The PDK used here is ASAP7 with modified .lib files: the timing, capacitance and power values were changed, while the .lef, .gds and wire RC files are unchanged. All results below are for the modified .lib, and differ from what the original PDK gives.

[src/rtl/aes_key_schedule_ctrl.sv]
// -----------------------------------------------------------------------------
// aes_key_schedule_ctrl
//
// Sequencer for the AES-128 key expansion datapath. The cipher key arrives
// byte-serially (MSB first). Round keys 0..NR are produced one round at a
// time. A single external byte-wide S-box port is shared across the four
// SubWord lookups of each round. Each round key is offered to the round
// datapath over a valid/ready handshake.
//
// Optional feature macro: KEY_SCHED_STORE_EN
//   When defined, every round key is also written into an internal store at
//   its handshake. A replay pulse in IDLE, after a completed key, re-emits
//   the stored keys. The order is forward (0..NR) or reverse (NR..0), and no
//   S-box lookups are made. Loading a new key or reset invalidates the store.
//
// Ports:
//   clk             clock, rising edge
//   rst             synchronous active-high reset
//   key_byte_valid  key byte present
//   key_byte[7:0]   key byte; first accepted byte lands in key[127:120]
//   key_byte_ready  block can accept a key byte (IDLE/LOAD)
//   rk_valid        rk_data/rk_round valid
//   rk_ready        consumer accepts the round key
//   rk_data[127:0]  current round key
//   rk_round[3:0]   index of the round key, 0..NR
//   busy            high in every state except IDLE
//   done            one-cycle pulse after round key NR is accepted
//   replay          (KEY_SCHED_STORE_EN only) start replay from IDLE
//   replay_rev      (KEY_SCHED_STORE_EN only) replay order NR..0 when high
//   sbox_in[7:0]    S-box lookup byte (0 outside SUB)
//   sbox_out[7:0]   S-box result, combinational from sbox_in
// -----------------------------------------------------------------------------
module aes_key_schedule_ctrl #(
    parameter int NR = 10
) (
    input  logic         clk,
    input  logic         rst,
    input  logic         key_byte_valid,
    input  logic [7:0]   key_byte,
    output logic         key_byte_ready,
    output logic         rk_valid,
    input  logic         rk_ready,
    output logic [127:0] rk_data,
    output logic [3:0]   rk_round,
    output logic         busy,
    output logic         done,
`ifdef KEY_SCHED_STORE_EN
    input  logic         replay,
    input  logic         replay_rev,
`endif
    output logic [7:0]   sbox_in,
    input  logic [7:0]   sbox_out
);

    localparam logic [3:0] LAST_ROUND = 4'(NR);

    typedef enum logic [2:0] {
        IDLE,
        LOAD,
        EMIT,
        SUB,
        XOR,
`ifdef KEY_SCHED_STORE_EN
        RPLY,
`endif
        FIN
    } state_t;

    state_t         state;
    state_t         state_n;

    logic [127:0]   key_q;
    logic [3:0]     byte_cnt;
    logic [1:0]     sub_idx;
    logic [31:0]    temp_q;
    logic [7:0]     rcon_q;
    logic [3:0]     round_q;

    logic [31:0]    rot_word;
    logic [31:0]    temp_rc;
    logic [31:0]    w0_n;
    logic [31:0]    w1_n;
    logic [31:0]    w2_n;
    logic [31:0]    w3_n;
    logic [7:0]     rcon_next;

`ifdef KEY_SCHED_STORE_EN
    logic [127:0]   store [0:NR];
    logic           store_valid;
    logic           rev_q;
    logic           replay_last;
`endif

    // RotWord of w3 = key[31:0]: bytes w3[23:16], w3[15:8], w3[7:0], w3[31:24].
    assign rot_word  = {key_q[23:0], key_q[31:24]};

    // Next round key words; each word chains off the freshly computed previous one.
    assign temp_rc   = temp_q ^ {rcon_q, 24'h0};
    assign w0_n      = key_q[127:96] ^ temp_rc;
    assign w1_n      = key_q[95:64]  ^ w0_n;
    assign w2_n      = key_q[63:32]  ^ w1_n;
    assign w3_n      = key_q[31:0]   ^ w2_n;

    // xtime in GF(2^8): 8'h80 wraps to 8'h1b.
    assign rcon_next = {rcon_q[6:0], 1'b0} ^ (rcon_q[7] ? 8'h1b : 8'h00);

    assign rk_round  = round_q;

`ifdef KEY_SCHED_STORE_EN
    assign replay_last = rev_q ? (round_q == 4'd0) : (round_q == LAST_ROUND);
    assign rk_data     = (state == RPLY) ? store[round_q] : key_q;
`else
    assign rk_data     = key_q;
`endif

    // State register.
    always_ff @(posedge clk) begin
        // NOTE: clocked state is written with non-blocking assignments so every
        // register samples pre-edge values, independent of block ordering.
        if (rst) begin
            state <= IDLE;
        end else begin
            state <= state_n;
        end
    end

    // Next-state and output decode.
    always_comb begin
        // NOTE: every output gets a default before the case so no path leaves a
        // signal unassigned, which would otherwise infer a latch.
        state_n        = state;
        key_byte_ready = 1'b0;
        rk_valid       = 1'b0;
        busy           = 1'b1;
        done           = 1'b0;
        sbox_in        = 8'h00;

        case (state)
            IDLE: begin
                busy           = 1'b0;
                key_byte_ready = 1'b1;
                if (key_byte_valid) begin
                    state_n = LOAD;
                end
`ifdef KEY_SCHED_STORE_EN
                else if (replay && store_valid) begin
                    state_n = RPLY;
                end
`endif
            end
            LOAD: begin
                key_byte_ready = 1'b1;
                if (key_byte_valid && byte_cnt == 4'd15) begin
                    state_n = EMIT;
                end
            end
            EMIT: begin
                rk_valid = 1'b1;
                if (rk_ready) begin
                    state_n = (round_q == LAST_ROUND) ? FIN : SUB;
                end
            end
            SUB: begin
                case (sub_idx)
                    2'd0:    sbox_in = rot_word[31:24];
                    2'd1:    sbox_in = rot_word[23:16];
                    2'd2:    sbox_in = rot_word[15:8];
                    default: sbox_in = rot_word[7:0];
                endcase
                if (sub_idx == 2'd3) begin
                    state_n = XOR;
                end
            end
            XOR: begin
                state_n = EMIT;
            end
`ifdef KEY_SCHED_STORE_EN
            RPLY: begin
                rk_valid = 1'b1;
                if (rk_ready && replay_last) begin
                    state_n = FIN;
                end
            end
`endif
            FIN: begin
                done    = 1'b1;
                state_n = IDLE;
            end
            default: begin
                state_n = IDLE;
            end
        endcase
    end

    // Key, counters and round constant.
    always_ff @(posedge clk) begin
        if (rst) begin
            key_q    <= '0;
            byte_cnt <= 4'd0;
            sub_idx  <= 2'd0;
            temp_q   <= '0;
            rcon_q   <= 8'h01;
            round_q  <= 4'd0;
        end else begin
            case (state)
                IDLE, LOAD: begin
                    if (key_byte_valid) begin
                        key_q    <= {key_q[119:0], key_byte};
                        // Wraps to 0 on the 16th byte, ready for the next key.
                        byte_cnt <= byte_cnt + 4'd1;
                        if (byte_cnt == 4'd15) begin
                            round_q <= 4'd0;
                            rcon_q  <= 8'h01;
                        end
                    end
`ifdef KEY_SCHED_STORE_EN
                    else if (state == IDLE && replay && store_valid) begin
                        round_q <= replay_rev ? LAST_ROUND : 4'd0;
                    end
`endif
                end
                SUB: begin
                    // Shifting in keeps lookup 0 in the top byte after four cycles.
                    temp_q  <= {temp_q[23:0], sbox_out};
                    sub_idx <= sub_idx + 2'd1;
                end
                XOR: begin
                    key_q   <= {w0_n, w1_n, w2_n, w3_n};
                    round_q <= round_q + 4'd1;
                    rcon_q  <= rcon_next;
                end
`ifdef KEY_SCHED_STORE_EN
                RPLY: begin
                    if (rk_ready && !replay_last) begin
                        round_q <= rev_q ? (round_q - 4'd1) : (round_q + 4'd1);
                    end
                end
`endif
                default: ;
            endcase
        end
    end

`ifdef KEY_SCHED_STORE_EN
    // NOTE: the key store has no reset; store_valid alone decides whether its
    // contents may be replayed, which keeps the array a plain memory.
    always_ff @(posedge clk) begin
        if (state == EMIT && rk_ready) begin
            store[round_q] <= key_q;
        end
    end

    always_ff @(posedge clk) begin
        if (rst) begin
            store_valid <= 1'b0;
            rev_q       <= 1'b0;
        end else begin
            if (key_byte_valid && key_byte_ready) begin
                store_valid <= 1'b0;
            end else if (state == EMIT && rk_ready && round_q == LAST_ROUND) begin
                store_valid <= 1'b1;
            end
            if (state == IDLE && !key_byte_valid && replay && store_valid) begin
                rev_q <= replay_rev;
            end
        end
    end
`endif

endmodule
[config.mk]
export PLATFORM = asap7
export DESIGN_NAME = aes_key_schedule_ctrl
export DESIGN_NICKNAME = d
export VERILOG_FILES = /design/src/rtl/aes_key_schedule_ctrl.sv
export SDC_FILE = /design/constraint.sdc
export NUM_CORES = 1
export LEC_CHECK = 0
export ABC_AREA = 1
export BUFFER_PORTS_ARGS = -buffer_cell BUFx2_ASAP7_75t_R
export CAP_MARGIN = 10
export CORE_UTILIZATION = 62
export CORNER = TC
export CTS_BUF_LIST = BUFx2_ASAP7_75t_R
export DETAILED_ROUTE_END_ITERATION = 8
export MAX_ROUTING_LAYER = M5
export PLACE_DENSITY = 0.87
export SYNTH_ARGS = -nofsm -noshare
export SYNTH_HDL_FRONTEND = slang
export SYNTH_SLANG_ARGS = --single-unit
export TC_NLDM_LIB_FILES = /design/modified/asap7sc7p5t_AO_RVT_TT_nldm_211120.lib /design/modified/asap7sc7p5t_INVBUF_RVT_TT_nldm_220122.lib /design/modified/asap7sc7p5t_OA_RVT_TT_nldm_211120.lib /design/modified/asap7sc7p5t_SIMPLE_RVT_TT_nldm_211120.lib /design/modified/asap7sc7p5t_SEQ_RVT_TT_nldm_220123.lib
[constraint.sdc]
# times in ps, capacitances in fF
create_clock -name clk -period 860 [get_ports clk]
set_input_delay 86 -clock clk [delete_from_list [all_inputs] [get_ports clk]]
set_output_delay 86 -clock clk [all_outputs]
set_load 1 [all_outputs]
[asap7_excerpts/config.mk]
# Excerpt of asap7/config.mk
# A value set with ?= is a default, which the design's own settings replace.
export DONT_USE_CELLS          = *x1p*_ASAP7* *xp*_ASAP7*
export DONT_USE_CELLS          += SDF* ICG*
export MIN_ROUTING_LAYER       ?= M2
export MIN_CLK_ROUTING_LAYER   ?= M4
export MAX_ROUTING_LAYER       ?= M7
[asap7_excerpts/tech.lef]
# Excerpt of asap7/lef/asap7_tech_1x_201209.lef
LAYER M1
  TYPE ROUTING ;
  DIRECTION VERTICAL ;
  PITCH 0.036 ;
  WIDTH 0.018 ;
END M1
LAYER M2
  TYPE ROUTING ;
  DIRECTION HORIZONTAL ;
  WIDTH 0.018 ;
  PITCH 0.045 0.036 ;
END M2
LAYER M3
  TYPE ROUTING ;
  DIRECTION VERTICAL ;
  PITCH 0.036 ;
  WIDTH 0.018 ;
END M3
LAYER M4
  TYPE ROUTING ;
  DIRECTION HORIZONTAL ;
  PITCH 0.048 ;
  WIDTH 0.024 ;
END M4
LAYER M5
  TYPE ROUTING ;
  DIRECTION VERTICAL ;
  PITCH 0.048 ;
  WIDTH 0.024 ;
END M5
LAYER M6
  TYPE ROUTING ;
  DIRECTION HORIZONTAL ;
  PITCH 0.064 ;
  WIDTH 0.032 ;
END M6
LAYER M7
  TYPE ROUTING ;
  DIRECTION VERTICAL ;
  PITCH 0.064 ;
  WIDTH 0.032 ;
  TYPE ROUTING ;
  DIRECTION VERTICAL ;
END M7
# Excerpt of asap7/lef/asap7sc7p5t_28_R_1x_220121a.lef
SITE asap7sc7p5t
  CLASS CORE ;
  SIZE 0.054 BY 0.270 ;
END asap7sc7p5t
[asap7_excerpts/setRC.tcl]
# Excerpt of asap7/setRC.tcl
# Resistance in kohm and capacitance in fF, per um of wire. Final timing uses extracted values instead.
set_layer_rc -layer M2 -resistance 4.62311E-02 -capacitance 1.84542E-01
set_layer_rc -layer M3 -resistance 3.63251E-02 -capacitance 1.53955E-01
set_layer_rc -layer M4 -resistance 2.03083E-02 -capacitance 1.89434E-01
set_layer_rc -layer M5 -resistance 1.93005E-02 -capacitance 1.71593E-01
set_layer_rc -layer M6 -resistance 1.18619E-02 -capacitance 1.76146E-01
set_layer_rc -layer M7 -resistance 1.25311E-02 -capacitance 1.47030E-01
set_wire_rc -signal -resistance 3.23151E-02 -capacitance 1.73323E-01
set_wire_rc -clock -resistance 5.13971E-02 -capacitance 1.44549E-01
[asap7_excerpts/modified/cells.lib]
/* modified .lib (not the original values) */
/* An excerpt, not the whole library; the values are the modified ones that the flow read. Cells:
   for some kinds of gate, the type with the most total area after synthesis. It also covers part of
   the worst setup path after layout. Delay tables are given for some arcs of that path, cut to the
   rows and columns near its slews and loads. Of an arc's conditions, only those that set its delay
   on the path are kept. The other tables are samples, cut to their first index points. Units and
   nominal conditions, the same in each file, are given once. Other cells, attributes and tables are
   omitted. */
/* /design/modified/asap7sc7p5t_AO_RVT_TT_nldm_211120.lib (modified) */
library (asap7sc7p5t_AO_RVT_TT_nldm_211120) {
  delay_model : table_lookup;
  capacitive_load_unit (1,ff);
  leakage_power_unit : "1pW";
  time_unit : "1ps";
  voltage_unit : "1V";
  input_threshold_pct_fall : 50;
  input_threshold_pct_rise : 50;
  nom_voltage : 0.7;
  output_threshold_pct_fall : 50;
  output_threshold_pct_rise : 50;
  slew_lower_threshold_pct_fall : 10;
  slew_lower_threshold_pct_rise : 10;
  slew_upper_threshold_pct_fall : 90;
  slew_upper_threshold_pct_rise : 90;
  lu_table_template (delay_template_7x7_x1) {
    variable_1 : input_net_transition;
    variable_2 : total_output_net_capacitance;
  }
  cell (AO21x1_ASAP7_75t_R) {
    area : 0.08748;
    pin (Y) {
      direction : output;
      function : "(A1 * A2) + (B)";
      max_capacitance : 46.08;
      timing () {
        related_pin : "B";
        timing_sense : positive_unate;
        timing_type : combinational;
        when : "(!A1 * A2)";
        cell_rise (delay_template_7x7_x1) {
          index_1 ("20, 40");
          index_2 ("0.72, 1.44");
          values ( \
            "33.8239, 39.4971", \
            "41.4122, 47.1754" \
          );
        }
      }
    }
    pin (A1) {
      direction : input;
      capacitance : 0.67279;
    }
    pin (A2) {
      direction : input;
      capacitance : 0.689724;
    }
    pin (B) {
      direction : input;
      capacitance : 0.690592;
    }
  }
  cell (AO32x1_ASAP7_75t_R) {
    area : 0.11664;
    leakage_power () {
      value : 224.812;
    }
    pin (Y) {
      direction : output;
      function : "(A1 * A2 * A3) + (B1 * B2)";
      max_capacitance : 46.08;
    }
    pin (A1) {
      direction : input;
      capacitance : 0.607903;
    }
    pin (A2) {
      direction : input;
      capacitance : 0.504415;
    }
    pin (A3) {
      direction : input;
      capacitance : 0.563046;
    }
    pin (B1) {
      direction : input;
      capacitance : 0.536092;
    }
    pin (B2) {
      direction : input;
      capacitance : 0.485371;
    }
  }
}
/* /design/modified/asap7sc7p5t_INVBUF_RVT_TT_nldm_220122.lib (modified) */
library (asap7sc7p5t_INVBUF_RVT_TT_nldm_211120) {
  lu_table_template (delay_template_7x7_x1) {
    variable_1 : input_net_transition;
    variable_2 : total_output_net_capacitance;
  }
  cell (BUFx2_ASAP7_75t_R) {
    area : 0.0729;
    leakage_power () {
      value : 122.783;
    }
    pin (Y) {
      direction : output;
      function : "A";
      max_capacitance : 92.16;
    }
    pin (A) {
      direction : input;
      capacitance : 0.747991;
    }
  }
  cell (BUFx3_ASAP7_75t_R) {
    area : 0.08748;
    pin (Y) {
      direction : output;
      function : "A";
      max_capacitance : 92.16;
      timing () {
        related_pin : "A";
        timing_sense : positive_unate;
        timing_type : combinational;
        cell_rise (delay_template_7x7_x1) {
          index_1 ("40, 80");
          index_2 ("46.08, 92.16");
          values ( \
            "105.749, 180.753", \
            "114.769, 189.833" \
          );
        }
      }
    }
    pin (A) {
      direction : input;
      capacitance : 0.881426;
    }
  }
  cell (INVx1_ASAP7_75t_R) {
    area : 0.04374;
    leakage_power () {
      value : 99.7597;
    }
    pin (Y) {
      direction : output;
      function : "!A";
      max_capacitance : 46.08;
    }
    pin (A) {
      direction : input;
      capacitance : 0.818305;
    }
  }
  cell (INVx3_ASAP7_75t_R) {
    area : 0.0729;
    pin (Y) {
      direction : output;
      function : "!A";
      max_capacitance : 92.16;
      timing () {
        related_pin : "A";
        timing_sense : negative_unate;
        timing_type : combinational;
        cell_fall (delay_template_7x7_x1) {
          index_1 ("80, 160, 320");
          index_2 ("2.88, 5.76, 11.52");
          values ( \
            "24.4797, 34.2156, 48.6721", \
            "31.9077, 45.354, 65.5832", \
            "40.7306, 59.2781, 87.2863" \
          );
        }
      }
    }
    pin (A) {
      direction : input;
      capacitance : 2.33226;
    }
  }
}
/* /design/modified/asap7sc7p5t_OA_RVT_TT_nldm_211120.lib (modified) */
library (asap7sc7p5t_OA_RVT_TT_nldm_211120) {
  lu_table_template (delay_template_7x7_x1) {
    variable_1 : input_net_transition;
    variable_2 : total_output_net_capacitance;
  }
  power_lut_template (power_template_7x7_x1) {
    variable_1 : input_transition_time;
    variable_2 : total_output_net_capacitance;
  }
  cell (OA21x2_ASAP7_75t_R) {
    area : 0.10206;
    leakage_power () {
      value : 179.6;
    }
    pin (Y) {
      direction : output;
      function : "(A1 * B) + (A2 * B)";
      max_capacitance : 92.16;
      timing () {
        related_pin : "A1";
        timing_sense : positive_unate;
        timing_type : combinational;
        cell_rise (delay_template_7x7_x1) {
          index_1 ("5, 10");
          index_2 ("1.44, 2.88, 5.76");
          values ( \
            "25.2419, 29.6552, 37.3153", \
            "27.0619, 31.4723, 39.1229" \
          );
        }
      }
      internal_power () {
        related_pin : "B";
        when : "(!A1 * A2)";
        rise_power (power_template_7x7_x1) {
          index_1 ("5, 10, 20");
          index_2 ("1.44, 2.88");
          values ( \
            "0.101263, 0.106156", \
            "0.0991041, 0.10385", \
            "0.0966644, 0.0988616" \
          );
        }
      }
    }
    pin (A1) {
      direction : input;
      capacitance : 0.75437;
    }
    pin (A2) {
      direction : input;
      capacitance : 0.795452;
    }
    pin (B) {
      direction : input;
      capacitance : 0.778809;
    }
  }
}
/* /design/modified/asap7sc7p5t_SIMPLE_RVT_TT_nldm_211120.lib (modified) */
library (asap7sc7p5t_SIMPLE_RVT_TT_nldm_211120) {
  lu_table_template (delay_template_7x7_x1) {
    variable_1 : input_net_transition;
    variable_2 : total_output_net_capacitance;
  }
  power_lut_template (power_template_7x7_x1) {
    variable_1 : input_transition_time;
    variable_2 : total_output_net_capacitance;
  }
  cell (AND2x2_ASAP7_75t_R) {
    area : 0.08748;
    leakage_power () {
      value : 214.194;
    }
    pin (Y) {
      direction : output;
      function : "(A * B)";
      max_capacitance : 92.16;
      timing () {
        related_pin : "B";
        timing_sense : positive_unate;
        timing_type : combinational;
        cell_rise (delay_template_7x7_x1) {
          index_1 ("20, 40, 80");
          index_2 ("1.44, 2.88");
          values ( \
            "48.9029, 56.1679", \
            "59.2468, 66.6894", \
            "72.9284, 80.4519" \
          );
        }
      }
    }
    pin (A) {
      direction : input;
      capacitance : 0.613824;
    }
    pin (B) {
      direction : input;
      capacitance : 0.668429;
    }
  }
  cell (NAND2x1_ASAP7_75t_R) {
    area : 0.08748;
    leakage_power () {
      value : 170.61;
    }
    pin (Y) {
      direction : output;
      function : "(!A) + (!B)";
      max_capacitance : 46.08;
      timing () {
        related_pin : "A";
        timing_sense : negative_unate;
        timing_type : combinational;
        cell_rise (delay_template_7x7_x1) {
          index_1 ("5, 10");
          index_2 ("0.72, 1.44, 2.88");
          values ( \
            "20.0278, 25.7487, 36.907", \
            "23.3385, 29.2472, 40.3683" \
          );
        }
      }
    }
    pin (A) {
      direction : input;
      capacitance : 1.0793;
    }
    pin (B) {
      direction : input;
      capacitance : 1.07946;
    }
  }
  cell (NOR2x1_ASAP7_75t_R) {
    area : 0.08748;
    leakage_power () {
      value : 86.9866;
    }
    pin (Y) {
      direction : output;
      function : "(!A * !B)";
      max_capacitance : 46.08;
      timing () {
        related_pin : "A";
        timing_sense : negative_unate;
        timing_type : combinational;
        cell_rise (delay_template_7x7_x1) {
          index_1 ("5, 10, 20");
          index_2 ("0.72, 1.44");
          values ( \
            "12.3449, 16.0767", \
            "14.3448, 18.1061", \
            "17.5202, 21.7056" \
          );
        }
      }
    }
    pin (A) {
      direction : input;
      capacitance : 1.45197;
    }
    pin (B) {
      direction : input;
      capacitance : 1.47491;
    }
  }
  cell (OR3x1_ASAP7_75t_R) {
    area : 0.08748;
    leakage_power () {
      value : 147.192;
    }
    pin (Y) {
      direction : output;
      function : "(A) + (B) + (C)";
      max_capacitance : 46.08;
    }
    pin (A) {
      direction : input;
      capacitance : 0.786707;
    }
    pin (B) {
      direction : input;
      capacitance : 0.735572;
    }
    pin (C) {
      direction : input;
      capacitance : 0.735953;
    }
  }
  cell (OR3x2_ASAP7_75t_R) {
    area : 0.10206;
    pin (Y) {
      direction : output;
      function : "(A) + (B) + (C)";
      max_capacitance : 92.16;
      timing () {
        related_pin : "A";
        timing_sense : positive_unate;
        timing_type : combinational;
        cell_fall (delay_template_7x7_x1) {
          index_1 ("40, 80");
          index_2 ("23.04, 46.08, 92.16");
          values ( \
            "88.2317, 127.968, 206.741", \
            "99.3239, 139.008, 217.716" \
          );
        }
      }
    }
    pin (A) {
      direction : input;
      capacitance : 0.786642;
    }
    pin (B) {
      direction : input;
      capacitance : 0.732979;
    }
    pin (C) {
      direction : input;
      capacitance : 0.772025;
    }
  }
  cell (XOR2x2_ASAP7_75t_R) {
    area : 0.16038;
    leakage_power () {
      value : 251.26;
    }
    pin (Y) {
      direction : output;
      function : "(A * !B) + (!A * B)";
      max_capacitance : 92.16;
      timing () {
        related_pin : "A";
        timing_sense : positive_unate;
        timing_type : combinational;
        when : "!B";
        cell_rise (delay_template_7x7_x1) {
          index_1 ("5, 10, 20");
          index_2 ("1.44, 2.88, 5.76");
          values ( \
            "41.4352, 48.4624, 60.5059", \
            "43.6051, 50.6275, 62.6708", \
            "47.6284, 54.6181, 66.6194" \
          );
        }
      }
      internal_power () {
        related_pin : "B";
        when : "!A";
        rise_power (power_template_7x7_x1) {
          index_1 ("5, 10");
          index_2 ("1.44, 2.88, 5.76");
          values ( \
            "0.178253, 0.183828, 0.190954", \
            "0.17573, 0.181613, 0.188838" \
          );
        }
      }
    }
    pin (A) {
      direction : input;
      capacitance : 0.90242;
    }
    pin (B) {
      direction : input;
      capacitance : 0.95259;
    }
  }
}
/* /design/modified/asap7sc7p5t_SEQ_RVT_TT_nldm_220123.lib (modified) */
library (asap7sc7p5t_SEQ_RVT_TT_nldm_220123) {
  lu_table_template (delay_template_7x7) {
    variable_1 : input_net_transition;
    variable_2 : total_output_net_capacitance;
  }
  power_lut_template (passive_power_template_7x1) {
    variable_1 : input_transition_time;
  }
  cell (DFFHQNx1_ASAP7_75t_R) {
    area : 0.2916;
    leakage_power () {
      value : 413.527;
    }
    pin (QN) {
      direction : output;
      function : "IQN";
      max_capacitance : 46.08;
      timing () {
        related_pin : "CLK";
        timing_sense : non_unate;
        timing_type : rising_edge;
        cell_rise (delay_template_7x7) {
          index_1 ("20, 40, 80");
          index_2 ("5.76, 11.52");
          values ( \
            "138.048, 179.882", \
            "147.614, 189.471", \
            "160.778, 202.626" \
          );
        }
      }
    }
    pin (CLK) {
      direction : input;
      capacitance : 0.569683;
      internal_power () {
        when : "(!D * !QN)";
        fall_power (passive_power_template_7x1) {
          index_1 ("5, 10");
          values ( \
            "0.361517, 0.359355" \
          );
        }
      }
    }
    pin (D) {
      direction : input;
      capacitance : 0.670586;
    }
    ff (IQN,IQNN) {
      clocked_on : "CLK";
      next_state : "!D";
    }
  }
}
The following results are with the modified .lib, not the original.
# Word level (Yosys, flattened, before mapping)

Index checks and enable logic that the tools add are counted.

Register bits after elaboration: 181
Input port bits: 20
Word-level logic and storage cells: 62

Add/subtract/negate cells: 3
Equal/unequal tests: 16
Multiplexer cells: 21
Bitwise operators: 6
Reduce and logical (&&, ||, !) cells: 9

Operator list:

| cell                                                | number |
|---|---|
| case mux 128 bit (2 select lines)                   | 1 |
| bitwise XOR 32 bit                                  | 5 |
| 2-to-1 mux 128 bit                                  | 1 |
| 2-to-1 mux 8 bit                                    | 3 |
| case mux 8 bit (3 select lines)                     | 1 |
| case mux 8 bit (2 select lines)                     | 1 |
| 2-to-1 mux 3 bit                                    | 5 |
| case mux 3 bit (5 select lines)                     | 1 |
| adder 4 x 1 -> 4 bit, second input constant         | 2 |
| equality test 4 bit, second input constant          | 2 |
| 2-to-1 mux 4 bit                                    | 2 |
| != test 2 bit, second input constant                | 4 |
| case mux 4 bit (2 select lines)                     | 1 |
| bitwise XOR 8 x 5 -> 8 bit                          | 1 |
| equality test 3 x 2 -> 1 bit, second input constant | 2 |
| equality test 3 bit, second input constant          | 2 |
| 2-to-1 mux 5 bit                                    | 1 |
| equality test 2 bit, second input constant          | 2 |
| 2-to-1 mux 1 bit                                    | 4 |
| != test 2 x 1 -> 1 bit, second input constant       | 2 |
| AND reduction 2 bit                                 | 2 |
| AND reduction 4 bit                                 | 1 |
| equality test 3 x 1 -> 1 bit, second input constant | 1 |
| logical NOT 3 bit                                   | 1 |
| 7 further kinds                                     | 7 |

# Longest topological paths before layout

Depth in word-level cells: 6
Depth in mapped cells: 12

# Worst setup path before layout

OpenSTA, ideal clock, no wires.

Kind: register -> output
Start: register state[1]
End: output sbox_in[0]
Data arrival time: 419.7 ps
Required time: 774.0 ps
Slack: 354.3 ps
Cell stages (with the launch flop): 7
Path through: DFFHQNx1 -> INVx2 -> NAND2x2 -> NOR2x1 -> BUFx2 -> BUFx2 -> OA21x2

Longest elaborated chain between the ends: 2

Ends and longest elaborated chain:

| item                         | line | RTL |
|---|---|---|
| start: declaration           | 69   | `state_t state;` |
| start signal: assignment     | 123  | `state <= state_n;` |
| equality test 3 x 2 -> 1 bit | 138  | `case (state)` |
| 2-to-1 mux 8 bit             | 138  |  |
| end: declaration             | 51   | `output logic [7:0] sbox_in,` |

Every way passes these cells.

# Worst setup path in the final report

Start: register state[0]
End: register rcon_q[3]

Longest elaborated chain between the ends: 4
Elaborated cells on any way between the ends: 9
Classes of those cells: eq/ne: 4; mux: 1; reduce/logical: 4

Ends and longest elaborated chain:

| item                                                                          | line | RTL |
|---|---|---|
| equality test 3 x 1 -> 1 bit or logical NOT 3 bit (tied branches)             | 205  | `case (state)` |
| OR reduction 2 bit (no source line)                                           | --   |  |
| != test 2 x 1 -> 1 bit (no source line) or nonzero test 2 bit (tied branches) | --   |  |
| AND reduction 3 bit (no source line)                                          | --   |  |
| end signal: assignment                                                        | 230  | `rcon_q <= rcon_next;` |
| end: declaration                                                              | 76   | `logic [7:0] rcon_q;` |

Several ways; a longest one is shown, not always the timed one.
A chain may end at the register's enable or synchronous reset.

# Use of the excerpt's cells after synthesis

Cells by type:

| cell type        | number | area (µm²) |
|---|---|---|
| DFFHQNx1         | 181    | 52.780 |
| OA21x2           | 223    | 22.759 |
| XOR2x2           | 77     | 12.349 |
| NOR2x1           | 98     | 8.573 |
| AO32x1           | 63     | 7.348 |
| INVx1            | 160    | 6.998 |
| BUFx2            | 63     | 4.593 |
| AO21x1           | 45     | 3.937 |
| NAND2x1          | 45     | 3.937 |
| OR3x1            | 32     | 2.799 |
| AND2x2           | 23     | 2.012 |
| BUFx3            | 8      | 0.700 |
| INVx3            | 2      | 0.146 |
| OR3x2            | 1      | 0.102 |
| other types (22) | 221    | 28.241 |
| total            | 1242   | 157.274 |

# Cell delays on the worst setup path of the routed design

Loads are pin plus wire capacitance. Wire resistance can move a delay away from a plain table lookup.

Kind: register -> register
Clock arrival at the launching flip-flop: 126.3 ps

Arcs:

| cell type | arc       | edge in and out | wire delay to the input (ps) | input slew (ps) | fanout | load (fF) | arc delay (ps) |
|---|---|---|---|---|---|---|---|
| DFFHQNx1  | CLK -> QN | rise -> rise    | 0.0                          | 64.9            | 7      | 9.12      | 179.9 |
| INVx3     | A -> Y    | rise -> fall    | 0.7                          | 163.3           | 6      | 4.76      | 40.6 |
| OR3x2     | A -> Y    | fall -> fall    | 0.3                          | 54.2            | 20     | 30.60     | 97.5 |
| INVx6     | A -> Y    | fall -> rise    | 6.9                          | 133.6           | 3      | 4.60      | 33.4 |
| BUFx3     | A -> Y    | rise -> rise    | 0.2                          | 40.2            | 66     | 63.05     | 126.7 |
| AND3x1    | A -> Y    | rise -> rise    | 9.0                          | 252.7           | 1      | 0.75      | 110.3 |
| AO21x1    | B -> Y    | rise -> rise    | 0.1                          | 36.1            | 1      | 0.70      | 39.7 |
| AND2x2    | B -> Y    | rise -> rise    | 0.0                          | 22.4            | 1      | 0.78      | 46.8 |

Data arrival time: 818.4 ps
Required time: 957.6 ps
Slack: 139.2 ps

The following results are with the modified .lib, not the original.
==> qor.csv <==
stage;metric;value;unit
clocking;cts_max_level;4;
worst_hold_path;min_path_type;primary input to flip-flop;
sta;setup-tns-final;0;ps
clocking;cts-root-buf;BUFx2;
synthesis;ys_ff_latch;181;
final_layout;final_common_cell;OA21x2;
power_and_ir_drop;p_int;0.275;mW
sta;setup_ws;139;ps
clocking;cts_tree;done;
grt;grt_overflow_total;0;
power_and_ir_drop;powerDensity;3190;nW/um2
final_layout;drive_above_1_share;45.1;%
worst_setup_path;cp-start-kind;flip-flop;
sta;relSlewSlack;19.7;%
sta;fin_skew;15.1;ps
clocking;cts_sinks;181;
worst_setup_path;critPathArrivalTime;818;ps
worst_setup_path;endpoint_kind;flip-flop;
sta;hold_viol_final;0;
power_and_ir_drop;pwr-share-comb;38.7;%
detailed_routing;vias_per_cell;7.97;
place;portBuffers;163;
final_layout;final_cell_mix;223 x OA21x2, 207 x BUFx2, 181 x DFFHQNx1;
die;pin_count;164;
worst_setup_path;slowest_delay;180;ps
final_layout;n_antenna_cell;0;
grt;grt_pass1_wl;5650;um
synthesis;yosys_warnings;1;
detailed_routing;firstDrtPassIters;4;
power_and_ir_drop;swShare;49.8;%
synthesis;synth-main-ff-cell;DFFHQNx1;
final_layout;nets;1401;
power_and_ir_drop;switchingPower;0.273;mW
grt;grt_pass1_vias;10900;
sta;fin_crit_sh;83.8;%
power_and_ir_drop;irDropWorstVdd;0.00160;V
die;die_w;17.9;um
power_and_ir_drop;finalPower;0.549;mW
detailed_routing;ant_nets;0;
final_layout;nFillCells;1308;
sta;hold_ws;9.07;ps
final_layout;area_delta_synth_final;9.19;%
grt;grtUsageTotal;17.8;%
flow_run;cap_violations;0;
synthesis;synth_area;157;um2
power_and_ir_drop;seqPwrFrac;36.4;%
synthesis;yosysSeqAreaShare;33.6;%
clocking;ctsResizeCount;0;
sta;drv_slew;0;
place;dp_hpwl;2670;um
worst_setup_path;required;958;ps
synthesis;syn-num-nets;1262;
worst_setup_path;critPathBufInv;3;
die;core;249;um2
worst_setup_path;worstPathMaxFanout;66;
place;place_congestion;0.618;
detailed_routing;drcViolationCount;0;
sta;final-setup-viol-count;0;
die;die-area;321;um2
place;post-place-ws;171;ps
clocking;path_clk_slew;71;ps
sta;clock.fmax;1390;MHz
clocking;clockBufferDepth;2;
worst_setup_path;worstSetupPathType;flip-flop to flip-flop;
die;start_util;63.3;%
clocking;clk_latency;130;ps
worst_setup_path;path_cells;INVx3, OR3x2, INVx6, BUFx3, AND3x1, AO21x1, AND2x2;
die;fp.dieH;17.9;um
detailed_routing;post_drt_wl_per_cell;2.44;um
worst_setup_path;cp_top_family;simple AND/OR/NAND/NOR gates;
sta;fin_crit;721;ps
worst_setup_path;critPathSlowestCell;DFFHQNx1;
sta;rsz0062_at_grt;false;
detailed_routing;vias;12000;
clocking;cts_buffers;17;
status;status;finished, final reports clean;
synthesis;avgSynthCellArea;0.127;um2
grt;grt_max_degree;76;
power_and_ir_drop;leakage;233;nW
synthesis;synthCells;1242;
detailed_routing;routed_wl;3690;um
die;num_rows;58;
synthesis;synth_async_sr_flop_share;0;%
synthesis;synthDistinctLibCells;36;
power_and_ir_drop;clockPowerShare;24.9;%
worst_setup_path;rrSetupSlack;139;ps
detailed_routing;first_iter_violations;169;
sta;worst_pin_slew;257;ps
[Yosys cell counts, drive strengths merged (5+ instances only)]
cell	count	area share, %
AO32	63	4.7
AO22	17	1.4
XNOR2	5	0.51
OA22	6	0.56
OR3	33	1.8
BUF	83	4.4
INV	168	4.8
OA31	22	3.1
NOR2	99	5.5
OAI21	61	4.5
AND2	24	1.4
AOI21	50	3.7
OA211	14	1.0
OR2	8	0.44
AO21	46	2.6
AND3	12	0.67
NAND2	47	2.7
XOR2	77	7.9
DFFHQN	181	34
OA21	223	14
[worst min-delay path: stages]
cell and delay (ps):
BUFx2 18, OR2x2 24, OA31x2 28, OA21x2 28
[sequential cells by signal (all words and copies together), names as in the netlist]
| name | flops |
|---|---|
| rcon_q | 8 |
| sub_idx | 2 |
| temp_q | 32 |
| rk_data | 128 |
| state | 3 |
| byte_cnt | 4 |
| rk_round | 4 |
[area by class of cell]
class / count / area, um2 / share of cell area, %
Sequential cell: 181 / 52.8 / 30.7
Clock buffer: 18 / 1.31 / 0.764
Multi-Input combinational cell: 810 / 90.0 / 52.4
Inverter: 168 / 7.68 / 4.47
Timing Repair Buffer: 203 / 15.2 / 8.84
Clock inverter: 14 / 1.39 / 0.807
Tap cell: 116 / 3.38 / 1.97
[kinds of logic after synthesis]
| family | count (synthesis) | synth area share [%] |
|---|---|---|
| AO/OA/AOI/OAI | 504 | 36.2 |
| buffers and inverters | 251 | 9.21 |
| AND/OR/NAND/NOR | 224 | 12.6 |
| flip-flops | 181 | 33.6 |
| XOR/XNOR | 82 | 8.36 |
[metal layers]
| metal | up-vias | routed length, um | global-route usage [%] |
|---|---|---|---|
| M7 | - | 0 | - |
| M1 | 4503 | - | - |
| M4 | 130 | 423 | 3.81 |
| M5 | 0 | 97 | 2.35 |
| M6 | 0 | 0 | - |
| M3 | 868 | 1910 | 29.5 |
| M2 | 6532 | 1260 | 30.3 |
[metrics by stage]
stage | cells | util, % | instance area, um2
finish | 1510 | 69.1 | 172
global route | 1510 | 69.1 | 172
CTS | 1500 | 68.8 | 171
detailed placement | 1452 | 67.2 | 167
global placement | 1452 | 67.2 | 167
floorplan | 1242 | - | 157
[what timing repair did]
action                                 in CTS  in global routing
setup buffers                               0                  0
setup endpoints to repair                   0                  0
hold buffers                               16                 10
endpoints found under the hold margin       8                 10
[worst paths after layout]
kind,startpoint,to,depth (start not counted)
worst max-delay path,state[0],rcon_q[3],7
worst max register to register,state[0],rcon_q[3],7
worst min register to register,temp_q[17],temp_q[17],1
worst min-delay path,key_byte[7],rk_data[7],4
[power by group through the flow]
stage	logic [mW]	clock network, mW	registers [mW]
floorplan	0.180	0	0.202
global placement	0.206	0	0.206
detailed placement	0.209	0	0.206
CTS	0.210	0.136	0.199
global route	0.220	0.142	0.201
finish	0.212	0.137	0.200
Power figures use the tool's default switching activity.
